[src/rtl/instr_fetch_unit.sv]
// ---------------------------------------------------------------------------
// instr_fetch_unit
//
// Fetch stage that sits directly in front of the instruction controller.
// It keeps the fetch PC, issues one read to instruction memory at a time,
// and presents each returned 16-bit instruction behind a valid/ready
// handshake. The instruction is also shown split into opcode and func
// fields. A one-cycle jump pulse redirects the fetch PC. It also squashes
// whatever instruction is being held or is still in flight at that moment.
//
// Ports
//   clk          in   1        single clock, all state on posedge
//   rst          in   1        synchronous, active-high reset
//   imem_req     out  1        read request, high for exactly one cycle per fetch
//   imem_addr    out  ADDR_W   read address, meaningful while imem_req=1
//   imem_rvalid  in   1        read data valid, at least one cycle after imem_req
//   imem_rdata   in   INSTR_W  read data, sampled while imem_rvalid=1
//   jump         in   1        one-cycle redirect pulse from the controller
//   jump_target  in   ADDR_W   redirect address, sampled while jump=1
//   instr_valid  out  1        instr/opcode/func/pc carry a live instruction
//   instr_ready  in   1        downstream accepts on instr_valid & instr_ready
//   instr        out  INSTR_W  registered instruction
//   opcode       out  4        instr[15:12]
//   func         out  8        instr[7:0]
//   pc           out  ADDR_W   address that instr was fetched from
//
// Operation
//   FETCH -> WAIT -> HOLD -> FETCH. With an immediate accept this gives
//   at most one instruction every three cycles. Only one read is ever
//   outstanding.
//
//   When a jump arrives while a read is outstanding, that read cannot be
//   cancelled. The squash flag marks its data to be thrown away when it
//   returns. The read of the redirected address is issued only after that.
//
//   INSTR_W must be 16, because the opcode and func fields sit at fixed bit
//   positions.
// ---------------------------------------------------------------------------
module instr_fetch_unit #(
  parameter int                ADDR_W   = 12,
  parameter int                INSTR_W  = 16,
  parameter logic [ADDR_W-1:0] RESET_PC = '0
) (
  input  logic               clk,
  input  logic               rst,
  output logic               imem_req,
  output logic [ADDR_W-1:0]  imem_addr,
  input  logic               imem_rvalid,
  input  logic [INSTR_W-1:0] imem_rdata,
  input  logic               jump,
  input  logic [ADDR_W-1:0]  jump_target,
  output logic               instr_valid,
  input  logic               instr_ready,
  output logic [INSTR_W-1:0] instr,
  output logic [3:0]         opcode,
  output logic [7:0]         func,
  output logic [ADDR_W-1:0]  pc
);

  typedef enum logic [1:0] {
    S_FETCH = 2'd0,  // issue a read at fetch_pc this cycle
    S_WAIT  = 2'd1,  // read outstanding, waiting for imem_rvalid
    S_HOLD  = 2'd2   // instruction presented, waiting for the handshake
  } state_t;

  state_t              state_q;
  state_t              state_d;

  logic [ADDR_W-1:0]   fetch_pc_q;
  logic                squash_q;      // outstanding read belongs to a dead path
  logic                req_en_q;      // low for the first cycle after reset
  logic                instr_valid_q;
  logic [INSTR_W-1:0]  instr_q;
  logic [ADDR_W-1:0]   pc_q;

  // Decoded control strobes for the datapath registers.
  logic                capture;       // latch returned data as a live instruction
  logic                accept;        // downstream handshake completes
  logic                drop;          // held instruction discarded by a jump
  logic                squash_set;
  logic                squash_clr;

  // -------------------------------------------------------------------------
  // State register
  // -------------------------------------------------------------------------
  // NOTE: every clocked block uses non-blocking assignments. Then all
  // registers sample the values that existed before the edge, whatever order
  // the blocks are evaluated in.
  always_ff @(posedge clk) begin
    if (rst) begin
      state_q <= S_FETCH;
    end else begin
      state_q <= state_d;
    end
  end

  // -------------------------------------------------------------------------
  // Next-state logic
  // -------------------------------------------------------------------------
  // A jump changes the flow only where it must:
  //   - In FETCH the request goes out anyway, so the FSM still moves to WAIT.
  //   - In WAIT, returning data (squashed or not) always sends the FSM back
  //     to FETCH.
  //   - In HOLD the held instruction is dropped.
  // NOTE: each combinational block assigns its default first. Then every path
  // through the block drives every output, and no latch can be inferred.
  always_comb begin
    state_d = state_q;
    unique case (state_q)
      S_FETCH: begin
        // The cycle straight after reset release is idle; the first request
        // goes out one cycle later.
        if (req_en_q) begin
          state_d = S_WAIT;
        end
      end
      S_WAIT: begin
        if (imem_rvalid) begin
          state_d = (jump || squash_q) ? S_FETCH : S_HOLD;
        end
      end
      S_HOLD: begin
        if (jump || instr_ready) begin
          state_d = S_FETCH;
        end
      end
      default: state_d = S_FETCH;
    endcase
  end

  // -------------------------------------------------------------------------
  // Output / control decode
  // -------------------------------------------------------------------------
  always_comb begin
    imem_req   = 1'b0;
    imem_addr  = fetch_pc_q;
    capture    = 1'b0;
    accept     = 1'b0;
    drop       = 1'b0;
    squash_set = 1'b0;
    squash_clr = 1'b0;
    unique case (state_q)
      S_FETCH: begin
        imem_req = req_en_q;
        // A jump here cannot stop the read that is going out now, so its
        // data must be thrown away when it returns. If no request is going
        // out (idle cycle after reset), there is nothing to squash.
        squash_set = jump && req_en_q;
      end
      S_WAIT: begin
        if (imem_rvalid) begin
          // Data from a squashed read, or data arriving together with a
          // jump, is dead. Returning data always ends the outstanding read.
          capture    = !squash_q && !jump;
          squash_clr = 1'b1;
        end else begin
          squash_set = jump;
        end
      end
      S_HOLD: begin
        accept = instr_ready && !jump;
        drop   = jump;
      end
      default: begin
        imem_req = 1'b0;
      end
    endcase
  end

  // -------------------------------------------------------------------------
  // Datapath registers
  // -------------------------------------------------------------------------
  // NOTE: the instruction and pc registers are reset as well as the control
  // state. Downstream then sees a defined zero value before the first
  // instruction, not whatever the flops powered up with.
  always_ff @(posedge clk) begin
    if (rst) begin
      fetch_pc_q    <= RESET_PC;
      squash_q      <= 1'b0;
      req_en_q      <= 1'b0;
      instr_valid_q <= 1'b0;
      instr_q       <= '0;
      pc_q          <= '0;
    end else begin
      req_en_q <= 1'b1;

      // The jump target is used exactly, with no increment. The increment
      // wraps silently at the top of the address space.
      if (jump) begin
        fetch_pc_q <= jump_target;
      end else if (capture) begin
        fetch_pc_q <= fetch_pc_q + ADDR_W'(1);
      end

      if (squash_clr) begin
        squash_q <= 1'b0;
      end else if (squash_set) begin
        squash_q <= 1'b1;
      end

      if (capture) begin
        instr_valid_q <= 1'b1;
        instr_q       <= imem_rdata;
        pc_q          <= fetch_pc_q;
      end else if (accept || drop) begin
        instr_valid_q <= 1'b0;
      end
    end
  end

  // -------------------------------------------------------------------------
  // Instruction outputs
  // -------------------------------------------------------------------------
  assign instr_valid = instr_valid_q;
  assign instr       = instr_q;
  assign pc          = pc_q;
  assign opcode      = instr_q[15:12];
  assign func        = instr_q[7:0];

endmodule

[config.mk]
export PLATFORM = ihp-sg13g2
export DESIGN_NAME = instr_fetch_unit
export DESIGN_NICKNAME = d
export VERILOG_FILES = /design/src/rtl/instr_fetch_unit.sv
export SDC_FILE = /design/constraint.sdc
export NUM_CORES = 1
export LEC_CHECK = 0
export BUFFER_PORTS_ARGS = -buffer_cell sg13g2_buf_4
export CAP_MARGIN = 10
export CORE_AREA = 25 25 142 145
export CTS_CLUSTER_SIZE = 7
export DETAILED_ROUTE_END_ITERATION = 10
export DIE_AREA = 0 0 167 170
export HOLD_SLACK_MARGIN = 0.05
export PLACE_DENSITY = 0.55
export SYNTH_ARGS = -nofsm -noshare
export SYNTH_HDL_FRONTEND = slang
export SYNTH_SLANG_ARGS = --single-unit
[constraint.sdc]
create_clock -name clk -period 1 [get_ports clk]
set_input_delay 0.25 -clock clk [delete_from_list [all_inputs] [get_ports clk]]
set_output_delay 0.25 -clock clk [all_outputs]
set_load 0.05 [all_outputs]
==> reports/results.txt, run 1 <==
TAP cells: 0
R2R depth: 8
Initial Util: 0.294
routed vias: 2093
crit path cell chain: nand3b_1 -> buf_8 -> nor3_2 -> buf_2 -> buf_8 -> buf_1 -> a22oi_1 -> a21oi_1
num ports: 87
leak pwr: 485 nW
first-pass GRT wire length: 15300 um
Buf+Inv Stages, Crit Path: 4
Final setup viols: 29
initial antenna violation count: 0
total iterations of the first detailed-routing run: 4
relative slew slack: 0.929
Hold Fails Final Rpt: 0
clock-pin slew on the worst setup and hold paths: 0.05 ns
WP data arrival: 1.15 ns
CP Max Fanout: 7
Final Slew Violations: 0
vias in the first global route: 2226
number of CTS-inserted buffers: 9
Sink Count: 45
Pint: 0.00313 W
Worst path max stage delay: 0.19 ns
final cycle utilization of the critical path: 1.05
fillers: 835
family with the most delay on the worst path: buffers and inverters
most frequent cells in the layout: buf_4 (88), tiehi (45), nand2_1 (41), dfrbpq_1 (37), buf_1 (29)
share of layout cells above drive strength 1: 0.426
fin worst setup slack: -0.0486 ns
GPL Wtd Cong: 0.541
RSZ-0062 raised after global routing: true
post-synth cell types: 26
max-fanout violation count: 0
routed length per placed instance: 24.2 um
sw frac: 0.188
Final #Nets: 448
final wirelength: 10200 um
final core utilization: 0.480
minimum clock period: 1.05 ns
register area: 2220 um^2
H-tree depth: 3
Multi-input gate area: 1720 um^2
Worst path depth: 8
Ant. Diodes: 0
synthesized instance count: 252
FF+latch count, synth: 45
Max Buffers Root-to-Sink: 2
power share of the clock group: 0.207
DP Wirelength: 8190 um
Layout area overhead: 63.1%
critical path's slowest cell: dfrbpq_1
measured slew at the worst slew-check pin: 0.179 ns
Worst Hold Depth: 2
Core Region: 13600 um^2
Die ar.: 28400 um^2
row count: 31
largest net degree at the start of global routing: 9
synth warn: 1
post-DR vias/cell: 4.98
residual DRC count: 0
maximum vdd drop: 13000 uV
Worst Hold Margin: 0.168 ns
crit start category: register
Overall Global Routing Usage: 0.0483
switching pwr: 0.000725 W
clock tree from TritonCTS: built
Die X-Extent: 167 um
hold-fix buffers at CTS: 0
Clock Skew: 0.00705 ns
CP dominant cell by count: buf_8
failing checks: negative setup slack
GRT overflow: 0
root buffer cell: buf_4
Achievable Freq: 954 MHz
Comb pwr share: 0.136
commonest non-fill, non-tap cell in the layout: buf_4
Crit. End Element: register
Max Cap Viol: 0
worst min-delay path category: primary input to register
DR iter-0 viols: 57
port buffer count: 86
Power per Cell Area: 591 nW/um^2
Die Y: 170 um
worst skew pair latency: 0.23 ns
Avg Synthesized Cell Area: 15.9 um^2
ANT nets after route: 0
synthesized cell area: 4000 um^2
dpl ws: -0.160 ns
status: finished with violations
Seq/Total Area, Yosys: 0.551
CP Class: register to register
Req. time, crit path: 1.11 ns
share of power burned in registers: 0.657
## synthesized netlist by cell type, drive strengths merged
master  instances  area share
nand2          61        0.11
dfrbpq         45        0.55
a21oi          44        0.10
buf            30       0.062
inv            10       0.014
nor2            9       0.016
o21ai           9       0.020
nor3            7       0.019
nor4            5       0.014
or3             4       0.013
xnor2           4       0.015
and4            3       0.011
nand2b          3      0.0068
or2             3      0.0068
a221oi          2      0.0073
a22oi           2      0.0054
and2            2      0.0045
nand3b          2      0.0063
nand4           2      0.0054
nor2b           2      0.0045
a21o            1      0.0032
or4             1      0.0036
tiehi           1      0.0018
## metrics by stage
step	instance area (um^2)	total power, W	setup TNS [ns]	instances
2_1_floorplan	4340	0.00279	-0.197	296
3_3_place_gp	5790	0.00301	-4.86	391
3_5_place_dp	5790	0.00302	-5.00	391
4_1_cts	6170	0.00385	-0.732	416
5_1_grt	6530	0.00401	-3.87	420
6_report	6530	0.00386	-0.710	420
## worst paths after layout
kind              start  slack, ns      endpoint
max          state_q[1]      -0.05  imem_addr[7]
min                 rst       0.17      instr[9]
max reg2reg  state_q[1]      -0.05  imem_addr[7]
min reg2reg      pc[11]       0.30        pc[11]
## registers in the layout, summed over array words and instances, names as in the netlist
| signal | count |
|---|---|
| pc | 12 |
| squash_q | 1 |
| req_en_q | 1 |
| state_q | 2 |
| imem_addr | 12 |
| instr | 16 |
| instr_valid | 1 |
## repair_timing
action	4_1_cts	5_1_grt
hold endpoints to repair	0	0
setup endpoints to repair	35	45
gates resized for setup	19	53
pin swaps	13	13
setup buffers	9	5
## logic make-up after synthesis
logic type | count (synthesis) | synth area share
compound gates | 58 | 0.136
xor+xnor | 4 | 0.0145
buf+inv | 40 | 0.0753
flops | 45 | 0.551
other cells | 1 | 0.00181
simple gates | 104 | 0.222
## routing by layer
layer	vias up	part of all wire	wire length (um)	track usage
Metal5	-	0	0	0
Metal4	0	0.0036	37	0
Metal3	18	0.45	4610	0.0778
Metal2	923	0.54	5520	0.120
Metal1	1152	-	-	-
## final cells by class
type | count | share of cell area
Multi-Input combinational cell | 166 | 0.264
Sequential cell | 45 | 0.340
Inverter | 10 | 0.00834
Tie cell | 45 | 0.0500
Timing Repair Buffer | 138 | 0.311
Clock buffer | 13 | 0.0245
Clock inverter | 3 | 0.00250
## power by group through the flow
stage,clock network (W),registers (W),logic (W)
finish,0.000800,0.00253,0.000524
global route,0.000909,0.00253,0.000567
CTS,0.000838,0.00253,0.000482
detailed placement,0,0.00257,0.000452
global placement,0,0.00256,0.000449
floorplan,0,0.00264,0.000150
(Power assumes the default switching activity.)
==> run 2: changes to the inputs <==
- PLACE_DENSITY: 0.55 -> 0.63
==> reports/results.txt, run 2 (synthesized netlist as in run 1, its figures left out) <==
Final setup viols: 2
FF-to-FF Start: state_q[0]
Max Buffers Root-to-Sink: 2
WP data arrival: 0.76 ns
Initial Util: 0.294
most frequent cells in the layout: buf_4 (94), nand2_1 (48), tiehi (45), dfrbpq_1 (36), a21oi_1 (35)
Final #Nets: 448
Crit. End Element: output pin
final wirelength: 10300 um
Critical Path End: imem_req
RSZ-0062 raised after global routing: true
Die ar.: 28400 um^2
Power per Cell Area: 605 nW/um^2
power share of the clock group: 0.209
Achievable Freq: 987 MHz
ANT nets after route: 0
Worst path depth: 4
Die Y: 170 um
Metal4 GRT Util: 0.000159
R2R depth: 10
status: finished with violations
vias in the first global route: 2242
initial antenna violation count: 0
post-DR vias/cell: 5.02
Sink Count: 45
critical path's slowest cell: dfrbpq_1
sw frac: 0.190
residual DRC count: 0
R2R setup slack: -0.01 ns
Worst path max stage delay: 0.18 ns
max-fanout violation count: 0
first-pass GRT wire length: 15600 um
CP Class: register to output pin
clock tree from TritonCTS: built
CP Max Fanout: 2
Req. time, crit path: 0.75 ns
Setup TNS: -0.0196 ns
worst skew pair latency: 0.23 ns
Worst Hold Margin: 0.182 ns
Finished Cell Area: 6330 um^2
placed cell areas: 5810 um^2
TAP cells: 0
gr busiest metal: Metal2
Largest register FFs: 16
dpl ws: -0.136 ns
DR iter-0 viols: 85
share of power burned in registers: 0.660
relative slew slack: 0.928
clock-pin slew on the worst setup and hold paths: 0.05 ns
Metal2 Resource Use GR: 0.129
commonest non-fill, non-tap cell in the layout: buf_4
num ports: 87
root buffer cell: buf_4
Ant. Diodes: 0
Hold Fails Final Rpt: 0
family with the most delay on the worst path: flip-flops
row count: 31
Max Cap Viol: 0
worst min-delay path category: primary input to register
crit start category: register
GPL Wtd Cong: 0.523
switching pwr: 0.000729 W
Die X-Extent: 167 um
fin worst setup slack: -0.0135 ns
routed vias: 2103
Worst Setup SP: state_q[0]
largest net degree at the start of global routing: 9
leak pwr: 499 nW
Layout area overhead: 58.3%
Core Region: 13600 um^2
worst flop-to-flop path endpoint: squash_q
HP Start: rst
crit path cell chain: buf_2 -> nand2b_1 -> nor2_2 -> buf_8
H-tree depth: 3
grt Metal3 use: 0.0775
final core utilization: 0.465
port buffer count: 86
number of CTS-inserted buffers: 9
minimum clock period: 1.01 ns
final cycle utilization of the critical path: 1.01
DP Wirelength: 8350 um
total iterations of the first detailed-routing run: 4
Overall Global Routing Usage: 0.0500
Pint: 0.00310 W
Clock Skew: 0.00761 ns
Final Slew Violations: 0
share of layout cells above drive strength 1: 0.384
GRT overflow: 0
failing checks: negative setup slack
Buf+Inv Stages, Crit Path: 2
Comb pwr share: 0.131
routed length per placed instance: 24.6 um
measured slew at the worst slew-check pin: 0.181 ns
maximum vdd drop: 14800 uV
## run 2: cell types whose count changed in the layout (fill, tap and decap cells not counted), sizes merged
cell	change
buf	-1
## run 2: what timing repair did
| action | CTS | global route |
|---|---|---|
| setup endpoints to repair | 8 | 45 |
| cloned | 0 | 0 |
| setup buffers | 8 | 2 |
| gates resized for setup | 10 | 39 |
| hold buffers | 0 | 0 |
| pin swaps | 11 | 11 |
## run 2: power by group through the flow
stage,Clock (W),Combinational [W],Sequential (W)
floorplan,0,0.000150,0.00264
finish,0.000802,0.000502,0.00253
global route,0.000912,0.000542,0.00253
detailed placement,0,0.000456,0.00256
CTS,0.000835,0.000476,0.00253
global placement,0,0.000452,0.00256
## run 2: stage by stage
stage	cells	power (W)
6_report	419	0.00383
5_1_grt	419	0.00398
4_1_cts	417	0.00384
3_5_place_dp	394	0.00302
3_3_place_gp	394	0.00301
2_1_floorplan	296	0.00279
## run 2: how the worst min path moves through the flow
| stage | endpoint | slack [ns] | cells past startpoint |
|---|---|---|---|
| finish | imem_addr[0] | 0.18 | 2 |
| global route | instr[7] | 0.16 | 3 |
| CTS | imem_addr[0] | 0.17 | 3 |
| detailed placement | pc[6] | 0.29 | 2 |
| global placement | pc[5] | 0.29 | 2 |
| floorplan | state_q[1] | 0.32 | 2 |
## run 2: layout make-up
| cell class | instances | area, um^2 |
|---|---|---|
| Inverter | 10 | 54.4 |
| Clock buffer | 12 | 152 |
| Fill cell | 817 | 7280 |
| Timing Repair Buffer | 138 | 1930 |
| Sequential cell | 45 | 2220 |
| Clock inverter | 3 | 16.3 |
| Multi-Input combinational cell | 166 | 1630 |
| Tie cell | 45 | 327 |
## run 2: per-layer routing
metal / vias up / wire, um / part of all wire
Metal1: 1155 / - / -
Metal2: 924 / 5710 / 0.55
Metal3: 24 / 4510 / 0.44
Metal4: 0 / 104 / 0.010
Metal5: - / 0 / 0
## run 2: worst register-to-register path, stage by stage (launching register included)
cell,delay (ns)
dfrbpq_1,0.18
buf_2,0.07
nand2b_1,0.10
buf_1,0.08
buf_1,0.06
buf_1,0.06
buf_1,0.06
buf_1,0.07
a21oi_2,0.07
a21oi_1,0.07
nor3_1,0.07
==> run 3: changes to the inputs <==
- CELL_PAD_IN_SITES_DETAIL_PLACEMENT: default -> 1
- CELL_PAD_IN_SITES_GLOBAL_PLACEMENT: default -> 1
- PLACE_DENSITY: 0.63 -> 0.76
==> reports/results.txt, run 3 (synthesized netlist as in run 1, its figures left out) <==
family with the most delay on the worst path: buffers and inverters
final wirelength: 11200 um
GRT overflow: 0
root buffer cell: buf_4
crit path cell chain: nand3b_1 -> buf_2 -> nor3_2 -> buf_8 -> buf_16 -> nand2_2 -> a21oi_2
Core Region: 13600 um^2
Sink Count: 45
DR iter-0 viols: 102
Buf+Inv Stages, Crit Path: 3
RSZ-0062 raised after global routing: true
leak pwr: 451 nW
ANT nets after route: 0
Clock Skew: 0.00668 ns
post-DR vias/cell: 5.00
Die Y: 170 um
Worst path max stage delay: 0.19 ns
share of power burned in registers: 0.653
Power per Cell Area: 590 nW/um^2
crit start category: register
Max Cap Viol: 0
Hold Fails Final Rpt: 0
row count: 31
DP Wirelength: 8770 um
routed length per placed instance: 26.6 um
power share of the clock group: 0.210
initial antenna violation count: 0
Final setup viols: 24
H-tree depth: 3
most frequent cells in the layout: buf_4 (90), tiehi (45), dfrbpq_1 (36), nand2_1 (34), a21oi_2 (29)
Finished Cell Area: 6560 um^2
num ports: 87
Final Slew Violations: 0
WP data arrival: 1.15 ns
Crit. End Element: register
sw frac: 0.193
final core utilization: 0.482
TAP cells: 0
max-fanout violation count: 0
GPL Wtd Cong: 0.525
port buffer count: 86
number of CTS-inserted buffers: 9
CP Class: register to register
commonest non-fill, non-tap cell in the layout: buf_4
worst skew pair latency: 0.23 ns
Die ar.: 28400 um^2
share of layout cells above drive strength 1: 0.469
Req. time, crit path: 1.11 ns
Total Power: 0.00387 W
clock tree from TritonCTS: built
total iterations of the first detailed-routing run: 4
minimum clock period: 1.04 ns
placed cell areas: 5760 um^2
status: finished with violations
Die X-Extent: 167 um
Overall Global Routing Usage: 0.0536
vias in the first global route: 2322
failing checks: negative setup slack
largest net degree at the start of global routing: 9
Pint: 0.00312 W
clock-pin slew on the worst setup and hold paths: 0.05 ns
relative slew slack: 0.914
routed vias: 2102
worst min-delay path category: primary input to register
Initial Util: 0.294
maximum vdd drop: 6750 uV
fillers: 947
final cycle utilization of the critical path: 1.04
first-pass GRT wire length: 16800 um
Setup TNS: -0.600 ns
Comb pwr share: 0.137
Largest register FFs: 16
measured slew at the worst slew-check pin: 0.216 ns
Achievable Freq: 957 MHz
fin worst setup slack: -0.0450 ns
switching pwr: 0.000748 W
CP Max Fanout: 8
Max Buffers Root-to-Sink: 2
Ant. Diodes: 0
critical path's slowest cell: dfrbpq_2
Final #Nets: 448
residual DRC count: 0
Layout area overhead: 64.0%
==> run 3: metal layers <==
layer,wire length (um),track usage,share of wire
Metal2,6210,0.134,0.55
Metal3,4890,0.0861,0.44
Metal4,88,0,0.0079
Metal5,0,0,0
==> run 3: power by group through the flow <==
stage	Combinational (W)	Clock, W	Sequential, W
detailed placement	0.000454	0	0.00256
CTS	0.000496	0.000850	0.00253
finish	0.000531	0.000813	0.00253
global placement	0.000447	0	0.00256
global route	0.000572	0.000928	0.00253
floorplan	0.000150	0	0.00264
==> run 3: stage by stage <==
stage          std cells  hold WS [ns]  worst slack [ns]
6_report             420         0.175           -0.0450
5_1_grt              420         0.152            -0.122
3_3_place_gp         395         0.288            -0.143
2_1_floorplan        296         0.319           -0.0439
4_1_cts              416         0.172           -0.0486
3_5_place_dp         395         0.294            -0.168
==> run 3: final timing paths <==
path,cells after the start,endpoint,from,slack (ns)
min,2,pc[0],rst,0.18
min reg2reg,2,instr[10],instr[10],0.31
max reg2reg,7,pc[11],state_q[1],-0.04
max,7,pc[11],state_q[1],-0.04
==> run 3: timing repair <==
action / 4_1_cts / 5_1_grt
gates resized for setup: 46 / 49
hold buffers: 0 / 0
pin swaps: 24 / 30
setup buffers: 5 / 4
setup endpoints to repair: 33 / 49
==> run 3: final cells by class <==
| type | count | area (um^2) | share of cell area |
|---|---|---|---|
| multi-input cells | 166 | 1790 | 0.272 |
| flip-flops and latches | 45 | 2220 | 0.338 |
| tie cells | 45 | 327 | 0.0498 |
| clock buffers | 13 | 160 | 0.0243 |
| clock inverters | 3 | 16.3 | 0.00249 |
| repair buffers | 138 | 2000 | 0.305 |
| inverters | 10 | 54.4 | 0.00829 |
